[src/rtl/multicycle_ctrl.sv]
// Purpose : control FSM sequencing the multicycle RV32I-subset datapath (fetch/decode/execute/writeback).
// Latency : one state per clock; lw 6 cycles, sw/R/I/jal 5, beq/bne 4 (IDLE cycle included in free-run).
// Backpressure: none; execution is gated only by run (free-run) or a rising edge on step (single-step).
//
// Ports:
//   clk_2, reset_n            clock, asynchronous active-low reset
//   run, step                 free-run level / raw single-step switch level
//   opcode, funct3, zero      instruction fields from IR, ALU zero flag
//   pc_write ... alu_op       datapath enables and mux selects
//   state, halted             current state encoding and HALT flag for the debug display
//   instr_count               retired-instruction counter, wraps at 2^NBITS
module multicycle_ctrl #(
    parameter int NBITS = 8
) (
    input  logic             clk_2,
    input  logic             reset_n,
    input  logic             run,
    input  logic             step,
    input  logic [6:0]       opcode,
    input  logic [2:0]       funct3,
    input  logic             zero,
    output logic             pc_write,
    output logic             ir_write,
    output logic             adr_src,
    output logic             mem_write,
    output logic             reg_write,
    output logic [1:0]       result_src,
    output logic [1:0]       alu_src_a,
    output logic [1:0]       alu_src_b,
    output logic [1:0]       alu_op,
    output logic [3:0]       state,
    output logic             halted,
    output logic [NBITS-1:0] instr_count
);

    typedef enum logic [3:0] {
        S_IDLE     = 4'd0,
        S_FETCH    = 4'd1,
        S_DECODE   = 4'd2,
        S_MEMADR   = 4'd3,
        S_MEMREAD  = 4'd4,
        S_MEMWB    = 4'd5,
        S_MEMWRITE = 4'd6,
        S_EXECR    = 4'd7,
        S_EXECI    = 4'd8,
        S_ALUWB    = 4'd9,
        S_BRANCH   = 4'd10,
        S_JAL      = 4'd11,
        S_HALT     = 4'd15
    } state_t;

    localparam logic [6:0] OP_LW     = 7'b0000011;
    localparam logic [6:0] OP_SW     = 7'b0100011;
    localparam logic [6:0] OP_RTYPE  = 7'b0110011;
    localparam logic [6:0] OP_ITYPE  = 7'b0010011;
    localparam logic [6:0] OP_BRANCH = 7'b1100011;
    localparam logic [6:0] OP_JAL    = 7'b1101111;

    state_t           r_state;
    state_t           w_next;
    logic             r_step_q;
    logic [NBITS-1:0] r_instr_count;
    logic             w_step_rise;
    logic             w_pc_update;
    logic             w_branch;
    logic             w_retire;

    assign w_step_rise = step & ~r_step_q;
    // Retirement is any return to IDLE; HALT never returns, so it is never counted.
    assign w_retire    = (r_state != S_IDLE) && (w_next == S_IDLE);

    always_ff @(posedge clk_2 or negedge reset_n) begin
        if (!reset_n) begin
            r_state       <= S_IDLE;
            r_step_q      <= 1'b0;
            r_instr_count <= '0;
        end else begin
            r_state  <= w_next;
            r_step_q <= step;
            if (w_retire) begin
                r_instr_count <= r_instr_count + {{(NBITS-1){1'b0}}, 1'b1};
            end
        end
    end

    always_comb begin
        w_next      = r_state;
        w_pc_update = 1'b0;
        w_branch    = 1'b0;
        ir_write    = 1'b0;
        adr_src     = 1'b0;
        mem_write   = 1'b0;
        reg_write   = 1'b0;
        result_src  = 2'b00;
        alu_src_a   = 2'b00;
        alu_src_b   = 2'b00;
        alu_op      = 2'b00;
        halted      = 1'b0;
        case (r_state)
            S_IDLE: begin
                // A step edge seen outside IDLE is simply lost: step_q tracks every cycle.
                if (run || w_step_rise) w_next = S_FETCH;
            end
            S_FETCH: begin
                ir_write    = 1'b1;
                w_pc_update = 1'b1;
                alu_src_b   = 2'b10;
                result_src  = 2'b10;
                w_next      = S_DECODE;
            end
            S_DECODE: begin
                alu_src_a = 2'b01;
                alu_src_b = 2'b01;
                case (opcode)
                    OP_LW, OP_SW: w_next = S_MEMADR;
                    OP_RTYPE:     w_next = S_EXECR;
                    OP_ITYPE:     w_next = S_EXECI;
                    OP_BRANCH:    w_next = (funct3[2:1] == 2'b00) ? S_BRANCH : S_HALT;
                    OP_JAL:       w_next = S_JAL;
                    default:      w_next = S_HALT;
                endcase
            end
            S_MEMADR: begin
                alu_src_a = 2'b10;
                alu_src_b = 2'b01;
                // IR still holds the instruction, so the opcode picks load vs store here.
                w_next    = (opcode == OP_SW) ? S_MEMWRITE : S_MEMREAD;
            end
            S_MEMREAD: begin
                adr_src = 1'b1;
                w_next  = S_MEMWB;
            end
            S_MEMWB: begin
                result_src = 2'b01;
                reg_write  = 1'b1;
                w_next     = S_IDLE;
            end
            S_MEMWRITE: begin
                adr_src   = 1'b1;
                mem_write = 1'b1;
                w_next    = S_IDLE;
            end
            S_EXECR: begin
                alu_src_a = 2'b10;
                alu_op    = 2'b10;
                w_next    = S_ALUWB;
            end
            S_EXECI: begin
                alu_src_a = 2'b10;
                alu_src_b = 2'b01;
                alu_op    = 2'b10;
                w_next    = S_ALUWB;
            end
            S_ALUWB: begin
                reg_write = 1'b1;
                w_next    = S_IDLE;
            end
            S_BRANCH: begin
                alu_src_a = 2'b10;
                alu_op    = 2'b01;
                w_branch  = 1'b1;
                w_next    = S_IDLE;
            end
            S_JAL: begin
                alu_src_a   = 2'b01;
                alu_src_b   = 2'b10;
                w_pc_update = 1'b1;
                w_next      = S_ALUWB;
            end
            S_HALT: begin
                halted = 1'b1;
            end
            default: w_next = S_HALT;
        endcase
    end

    // The only Mealy term: branch resolution uses the live zero flag (beq when funct3[0]=0, bne when 1).
    assign pc_write    = w_pc_update | (w_branch & (zero ^ funct3[0]));
    assign state       = r_state;
    assign instr_count = r_instr_count;

endmodule

[config.mk]
export PLATFORM = asap7
export DESIGN_NAME = multicycle_ctrl
export DESIGN_NICKNAME = d
export VERILOG_FILES = /design/src/rtl/multicycle_ctrl.sv
export SDC_FILE = /design/constraint.sdc
export NUM_CORES = 1
export LEC_CHECK = 0
export BUFFER_PORTS_ARGS = -buffer_cell BUFx2_ASAP7_75t_R
export CORE_ASPECT_RATIO = 0.8
export CORE_UTILIZATION = 50
export CORNER = TC
export CTS_CLUSTER_SIZE = 30
export DETAILED_ROUTE_END_ITERATION = 16
export MAX_ROUTING_LAYER = M5
export PLACE_DENSITY = 0.8
export SETUP_SLACK_MARGIN = 15.0
export SLEW_MARGIN = 20
export SYNTH_ARGS = -nofsm -noshare
export SYNTH_HDL_FRONTEND = slang
export SYNTH_SLANG_ARGS = --single-unit
[constraint.sdc]
# times in ps, capacitances in fF
create_clock -name clk_2 -period 320 [get_ports clk_2]
set_clock_uncertainty 5 [all_clocks]
set_input_delay 32 -clock clk_2 [delete_from_list [all_inputs] [get_ports clk_2]]
set_output_delay 32 -clock clk_2 [all_outputs]
set_load 2 [all_outputs]
==> metrics.txt, run 1 <==
Fill cells=141; Post-CTS Resized=0; DRC errors left=0; Final ANT Viol Nets=0; Crit Path Class=reg -> out; Required @ worst endpoint=283 ps; # rows=17; crit start category=flop; Slew Viols, Final=0; FMAX=3.47 GHz; CTS H-tree lvls=1; non-filler cells, final=204; Final #Nets=186; Clock Root Buffer=BUFx2; Power Total=0.000392 W; worst relative slew slack=81.7%; status=finished, final reports clean; global route overflow=0; mapped cell area=14.4 µm²; worst-case clock buffer depth=2; worst-path fanout max=9; I/O Pins=41; WL final=284 µm; pwr/cell area=20200 nW/µm²; Max-cap violations=0; Worst-Skew Late Latency=41 ps; Initial Util=53.0%; dpl hpwl=243 µm; final setup violation count=0; share of post-route cells with drive strength above 1=45.3%; Critical Path AT=251 ps; die area=54.5 µm²; period utilization=90.1%; Synth Register Bits=13; core area=27.3 µm²; Worst-Margin Slew=58.7 ps; CP Capture Type=primary output; Final Util=71.1%; Sink Count=13; diodes inserted=0; hold_sp=step; clk slew on worst S/H paths=23 ps; DR pass1 iterations=2; Synth Instances=110; sequential share of the synthesized area=34.1%; CP Launch Point=state[2]; syn avg cell area=0.131 µm²; die width=8.01 µm; drt wl/cell=1.39 µm; Hold Violations, Final=0; post-route setup TNS=0 ps; leakage=14.0 nW; Area Overhead vs Synth=34.1%; maximum VDD drop=0.00421 V; Chip Height=6.81 µm; min-delay worst type=in -> reg; GR Util All Layers=8.93%; Yosys cell types=30; Worst R2R Start=state[1]; GP Congestion=0.521; Synthesis Warnings=1; minimum clock period=288 ps; RSZ-0062 raised after global routing=no; first-pass GRT wire length=485 µm; vias after detailed routing=1197; vias in the first global route=1158; drt initial violations=42; Placed Cells=194; Num CTS Buffers=3; CTS tree=built; Vias/cell=5.87; port bufs=40; largest net degree at the start of global routing=14
worst max-delay path, cell delays in order (launching register included):
cell	delay, ps
DFFASRHQNx1	70
BUFx3	34
INVx1	29
AND2x2	30
AO22x1	25
BUFx2	21
stage by stage:
step	instance area [µm²]	hold slack, ps	worst slack (ps)
6_report	19.4	3.63	31.6
2_1_floorplan	15.0	5.84	77.6
4_1_cts	19.1	2.66	16.1
3_3_place_gp	18.6	33.2	62.6
3_5_place_dp	18.6	33.5	55.9
5_1_grt	19.4	0.610	22.1
what timing repair did:
action / CTS / global route
setup endpoints to repair: 0 / 1
endpoints found under the hold margin: 14 / 0
hold buffers: 3 / 0
setup buffers: 0 / 3
cell usage after synthesis:
master	number	area, µm²
AO22x1	1	0.131
BUFx2	1	0.0729
INVx1	15	0.656
AO31x2	1	0.233
AND4x1	2	0.204
AO221x1	2	0.292
BUFx3	2	0.175
AOI21x1	1	0.117
NAND3x1	1	0.160
BUFx6f	2	0.292
OR5x1	1	0.117
AOI211x1	1	0.175
XNOR2x1	4	0.700
OA211x2	2	0.233
OAI21x1	3	0.350
AO211x2	1	0.233
XNOR2x2	4	0.642
XOR2x2	1	0.160
NOR2x1	2	0.175
AND3x1	5	0.437
OR2x2	2	0.175
NAND2x1	8	0.700
TIEHIx1	1	0.0437
OA21x2	2	0.204
OR4x1	7	0.714
AO21x1	8	0.700
INVx2	2	0.117
AND2x2	9	0.787
DFFASRHQNx1	13	4.93
OR3x1	6	0.525
cell type report:
| class | instances | area (µm²) | area share [%] |
|---|---|---|---|
| multi-input cells | 74 | 8.16 | 42.1 |
| flip-flops and latches | 13 | 4.93 | 25.4 |
| repair buffers | 49 | 3.66 | 18.9 |
| well taps | 34 | 0.991 | 5.12 |
| inverters | 17 | 0.773 | 3.99 |
| tie cells | 13 | 0.569 | 2.93 |
| clock buffers | 4 | 0.292 | 1.50 |
logic make-up (layout without fill, tap and decap cells):
group / after synthesis / after routing / share of synthesized area [%]
XOR/XNOR: 9 / 9 / 10.4
flip-flops: 13 / 13 / 34.1
AO/OA/AOI/OAI: 22 / 22 / 18.5
buffers and inverters: 22 / 70 / 9.08
other: 1 / 13 / 0.303
AND/OR/NAND/NOR: 43 / 43 / 27.6
registers in the layout, indices dropped and copies added, names as in the netlist:
| name | cells |
|---|---|
| r_step_q | 1 |
| state | 4 |
| instr_count | 8 |
worst paths after layout:
path	end	slack, ps	cells past startpoint
hold reg to reg	instr_count[7]	62	2
min in group asynchronous	instr_count[2]	15	3
max in group asynchronous	state[1]	275	3
setup / recovery	alu_op[1]	32	5
setup reg to reg	instr_count[4]	52	5
hold / removal	r_step_q	4	2
routing by layer:
metal / up-vias / track usage, % / wire (µm)
M7: - / - / 0
M6: 0 / - / 0
M5: 0 / 3.09 / 20
M4: 31 / 2.52 / 19
M3: 60 / 13.7 / 137
M2: 633 / 14.3 / 107
M1: 473 / - / -
cell usage in the layout (no fill, tap or decap), types with 3 or more instances in the layout:
cell type    count
BUFx2           47
XNOR2x1          4
AO21x1           8
AND3x1           5
DFFASRHQNx1     13
OAI21x1          3
TIEHIx1         13
OR3x1            6
XNOR2x2          4
NAND2x1          8
OR4x1            7
BUFx3            6
AND2x2           9
INVx1           15
power breakdown:
part | leakage, nW | total (W) | internal [W] | switching (W)
Clock | 0.273 | 0.0000273 | 0.0000127 | 0.0000146
Combinational | 11.5 | 0.000270 | 0.000135 | 0.000136
Sequential | 2.20 | 0.0000942 | 0.0000723 | 0.0000219
Total | 14.0 | 0.000392 | 0.000220 | 0.000172
(Power assumes the default switching activity.)
==> inputs of run 2 (changes only) <==
--- a/config.mk
+++ b/config.mk
@@ -6,7 +6,6 @@
 export NUM_CORES = 1
 export LEC_CHECK = 0
 export BUFFER_PORTS_ARGS = -buffer_cell BUFx2_ASAP7_75t_R
-export CORE_ASPECT_RATIO = 0.8
 export CORE_UTILIZATION = 50
 export CORNER = TC
 export CTS_CLUSTER_SIZE = 30
==> run 2 against run 1 <==
Against the previous run: power is 0.50% lower; die area is 0.26% lower; combinational power hardly changed; utilization hardly changed; sequential share of layout area is 0.13 points lower; non-clock buffer count stayed put; wire length is 3.5% higher; via count is 1.3% higher; first-iteration DRC count is 2.4% lower; maximum frequency is 2.6% lower; largest power group unchanged.
==> metrics.txt, run 2 (same netlist as run 1, synthesis figures left out) <==
DR pass1 iterations=2; share of post-route cells with drive strength above 1=45.3%; most common cell after layout, fill and taps aside=BUFx2; drt wl/cell=1.41 µm; crit path buf inv count=2; worst-path fanout max=8; die area=54.4 µm²; Worst-Margin Slew=65.9 ps; GR Util All Layers=9.58%; status=finished, final reports clean; Worst-Skew Late Latency=41 ps; # rows=19; Area Overhead vs Synth=34.8%; largest net degree at the start of global routing=14; Critical Path AT=259 ps; Initial Util=52.7%; Clock Root Buffer=BUFx2; maximum VDD drop=0.00945 V; diodes inserted=0; die width=7.38 µm; minimum clock period=296 ps; Hold Violations, Final=0; first-pass GRT wire length=514 µm; core area=27.4 µm²; leakage=13.9 nW; FMAX=3.38 GHz; slowest cell delay on critical path=86 ps; Post-CTS Resized=0; Final #Nets=186; Vias/cell=5.83; Chip Height=7.38 µm; CTS tree=built; Crit path max-delay family=flip-flops; vias in the first global route=1229; Slew Viols, Final=0; Hold Slack=12.2 ps; port bufs=40; drt initial violations=41; Fill cells=165; WL final=294 µm; number of flip-flops in the largest register=8; slowest CP cell=DFFASRHQNx1; commonest cells after routing, fill and taps aside=48 x BUFx2, 15 x INVx1, 13 x DFFASRHQNx1, 13 x TIEHIx1, 9 x AND2x2; min-delay worst type=in -> reg; RSZ-0062 raised after global routing=no; worst relative slew slack=79.4%; Max-cap violations=0; worst-case clock buffer depth=2; Final ANT Viol Nets=0; Required @ worst endpoint=283 ps; crit-path cells=INVx2, NAND2x1, AND4x1, AO21x1, BUFx2; period utilization=92.5%; Sink Count=13; global route overflow=0; Reg area=4.93 µm²; vias after detailed routing=1212; clk slew on worst S/H paths=23 ps; Crit Path Class=reg -> out; CP Capture Type=primary output; crit start category=flop; CTS H-tree lvls=1; dpl hpwl=247 µm; I/O Pins=41; area of the multi-input gates=8.16 µm²; pwr/cell area=20000 nW/µm²; post-route setup TNS=0 ps; Num CTS Buffers=3; GP Congestion=0.552; DRC errors left=0; final setup violation count=0
run 2: cell count changes in the layout (fill, tap and decap cells not counted):
cell   delta
BUFx3     -1
BUFx2     +1
run 2: repair_timing:
| item | CTS | global route |
|---|---|---|
| endpoints found under the hold margin | 14 | 1 |
| setup buffers | 0 | 2 |
| setup endpoints to repair | 0 | 1 |
| hold buffers | 3 | 1 |
run 2: path summary, 6_finish.rpt:
path | start | endpoint | slack (ps) | cells past startpoint
worst max register to register | state[1] | instr_count[7] | 63 | 4
worst min register to register | instr_count[7] | instr_count[7] | 62 | 2
min in group asynchronous | reset_n | instr_count[5] | 14 | 3
worst max-delay path | state[1] | pc_write | 24 | 5
max in group asynchronous | reset_n | instr_count[2] | 276 | 3
worst min-delay path | opcode[5] | state[1] | 12 | 2
run 2: routing by layer:
metal / up-vias / share of wire, % / global-route usage (%) / wire [µm]
M7: - / 0 / - / 0
M6: 0 / 0 / - / 0
M5: 0 / 8.2 / 3.34 / 24
M4: 30 / 7.5 / 2.71 / 22
M3: 76 / 51 / 14.8 / 149
M2: 636 / 33 / 15.2 / 97
M1: 470 / - / - / -
run 2: worst register-to-register path, stage delays in order (launching register included):
cell         delay, ps
DFFASRHQNx1         87
XNOR2x1             41
OR4x1               52
OR3x1               40
XNOR2x1             15
run 2: area by class of cell:
type                            count  area share, %
Clock buffer                        4           1.50
Sequential cell                    13           25.3
Tap cell                           38           5.69
Tie cell                           13           2.92
Multi-Input combinational cell     74           41.9
Timing Repair Buffer               49           18.7
Inverter                           17           3.97
run 2: stage by stage:
step	setup slack (ps)	std cells	cell area, µm²	util (%)	total power [W]
after CTS	15.4	205	19.2	70.1	0.000386
final	24.0	208	19.5	71.0	0.000390
after global placement	62.3	198	18.7	68.3	0.000356
after detailed placement	53.7	198	18.7	68.3	0.000358
after global routing	15.2	208	19.5	71.0	0.000407
after floorplan	77.6	122	15.0	-	0.000301
run 2: power breakdown:
group / total, W / leakage, nW / switching, W / internal [W]
logic: 0.000267 / 11.5 / 0.000134 / 0.000133
clock network: 0.0000278 / 0.273 / 0.0000152 / 0.0000127
registers: 0.0000949 / 2.20 / 0.0000226 / 0.0000722
==> inputs of run 3 (changes only) <==
--- a/config.mk
+++ b/config.mk
@@ -6,6 +6,7 @@
 export NUM_CORES = 1
 export LEC_CHECK = 0
 export BUFFER_PORTS_ARGS = -buffer_cell BUFx2_ASAP7_75t_R
+export CORE_ASPECT_RATIO = 0.75
 export CORE_UTILIZATION = 50
 export CORNER = TC
 export CTS_CLUSTER_SIZE = 30
==> run 3 against run 2 <==
Against the previous run: clock-buffer cell count is the same; wire length up 4.8%; largest cell class unchanged; sequential share of layout area up 0.19 points; largest power group unchanged; hold slack got worse by 11 ps; maximum frequency grew 2.5%; register-to-register slack lost 11 ps.
==> metrics.txt, run 3 (same netlist as run 1, synthesis figures left out) <==
Post-CTS Resized=0; M3 wire len=152 µm; Top Layer Used=M5; area of the multi-input gates=8.16 µm²; Critical Path AT=252 ps; post-route setup TNS=0 ps; die width=8.21 µm; WL final=308 µm; crit path buf inv count=2; worst-path fanout max=9; Final ANT Viol Nets=0; status=finished, final reports clean; crit path capture=pc_write; vias after detailed routing=1243; Chip Height=6.66 µm; Worst-Margin Slew=58.3 ps; vias in the first global route=1205; Slew Viols, Final=0; worst-case clock buffer depth=2; Int Pwr=0.000222 W; GR Util All Layers=9.69%; CP Capture Type=primary output; pwr/cell area=20500 nW/µm²; Area Overhead vs Synth=33.8%; first-pass GRT wire length=519 µm; Critical R2R Capture=instr_count[4]; Max-cap violations=0; sequential power share=23.9%; Crit path max-delay family=flip-flops; Crit Path Class=reg -> out; DR pass1 iterations=3; Final #Nets=186; most common cell after layout, fill and taps aside=BUFx2; Vias/cell=6.15; leakage=14.0 nW; commonest cells after routing, fill and taps aside=46 x BUFx2, 15 x INVx1, 13 x DFFASRHQNx1, 13 x TIEHIx1, 9 x AND2x2; worst relative slew slack=81.8%; Initial Util=54.3%; largest net degree at the start of global routing=14; combinational power share=69.0%; routed wl M4=30 µm; slowest CP cell=DFFASRHQNx1; Power Total=0.000396 W; wire length on M2=106 µm; core area=26.6 µm²; port bufs=40; dpl hpwl=261 µm; Hold Violations, Final=0; sw frac=44.0%; Num CTS Buffers=3; die area=54.6 µm²; Sink Count=13; slowest cell delay on critical path=77 ps; Worst R2R Start=state[1]; stages on the worst setup path=5; clk slew on worst S/H paths=24 ps; switching pwr=0.000174 W; reg2reg path depth=5; Worst-Skew Late Latency=41 ps; RSZ-0062 raised after global routing=no; Reg area=4.93 µm²; final setup violation count=0; flop-to-flop setup slack=52 ps; drt initial violations=5; DRC errors left=0; CP Launch Point=state[3]; global route overflow=0; I/O Pins=41; GP Congestion=0.520; # rows=16; drt wl/cell=1.52 µm; CTS H-tree lvls=1; min-delay worst type=in -> async; crit-path cells=BUFx3, NAND2x1, AND4x1, AO21x1, BUFx2; period utilization=90.3%; maximum VDD drop=0.00427 V; CTS tree=built; crit start category=flop; proportion of power drawn by the clock network=7.1%; diodes inserted=0; Fill cells=160; FMAX=3.46 GHz; number of flip-flops in the largest register=8; Clock Root Buffer=BUFx2; Required @ worst endpoint=283 ps; minimum clock period=289 ps; share of post-route cells with drive strength above 1=45.3%
run 3: cell types whose count changed in the layout (fill, tap and decap cells not counted):
cell   change
BUFx2      -2
BUFx3      +2
run 3: power groups by stage:
stage	Sequential (W)	Combinational, W	Clock (W)
3_5_place_dp	0.0000979	0.000264	0
3_3_place_gp	0.0000975	0.000262	0
2_1_floorplan	0.0000892	0.000212	0
4_1_cts	0.0000965	0.000265	0.0000277
6_report	0.0000946	0.000273	0.0000280
5_1_grt	0.0000966	0.000286	0.0000297
run 3: worst min path at each step:
stage / start / endpoint / slack [ps] / cells after the start
floorplan: reset_n / instr_count[0] / 6 / 0
global placement: reset_n / instr_count[5] / 33 / 1
detailed placement: reset_n / instr_count[5] / 34 / 1
CTS: reset_n / instr_count[5] / 0.4 / 2
global route: reset_n / instr_count[5] / 1 / 2
finish: reset_n / r_step_q / 0.8 / 2
run 3: final cells by class:
class / instances / share of cell area, %
Clock buffer: 4 / 1.51
Inverter: 17 / 4.00
Multi-Input combinational cell: 74 / 42.2
Tie cell: 13 / 2.94
Tap cell: 32 / 4.83
Sequential cell: 13 / 25.5
Timing Repair Buffer: 49 / 19.0
run 3: worst reg2reg max path: cells and delay by family (launching register included):
kind / cells / stage delay (ps)
simple gates: 2 / 91
buf+inv: 1 / 31
xor+xnor: 2 / 43
flops: 1 / 81
run 3: through the flow:
stage	area [µm²]	hold WS, ps	worst slack (ps)	instances	utilization (%)
after floorplan	15.0	5.84	77.6	122	-
after CTS	19.1	0.355	15.4	199	71.7
final	19.3	0.782	31.2	202	72.7
after detailed placement	18.6	33.8	51.7	193	70.1
after global routing	19.3	1.32	20.2	202	72.7
after global placement	18.6	33.5	62.3	193	70.1
run 3: per-layer routing:
| metal | track usage (%) | up-vias |
|---|---|---|
| M4 | 2.34 | 28 |
| M3 | 15.5 | 91 |
| M6 | - | 0 |
| M5 | 2.34 | 0 |
| M1 | - | 472 |
| M7 | - | - |
| M2 | 16.0 | 652 |
run 3: what timing repair did:
| action | in CTS | in global routing |
|---|---|---|
| hold buffers | 2 | 0 |
| setup endpoints to repair | 0 | 1 |
| setup buffers | 0 | 3 |
| endpoints found under the hold margin | 14 | 0 |
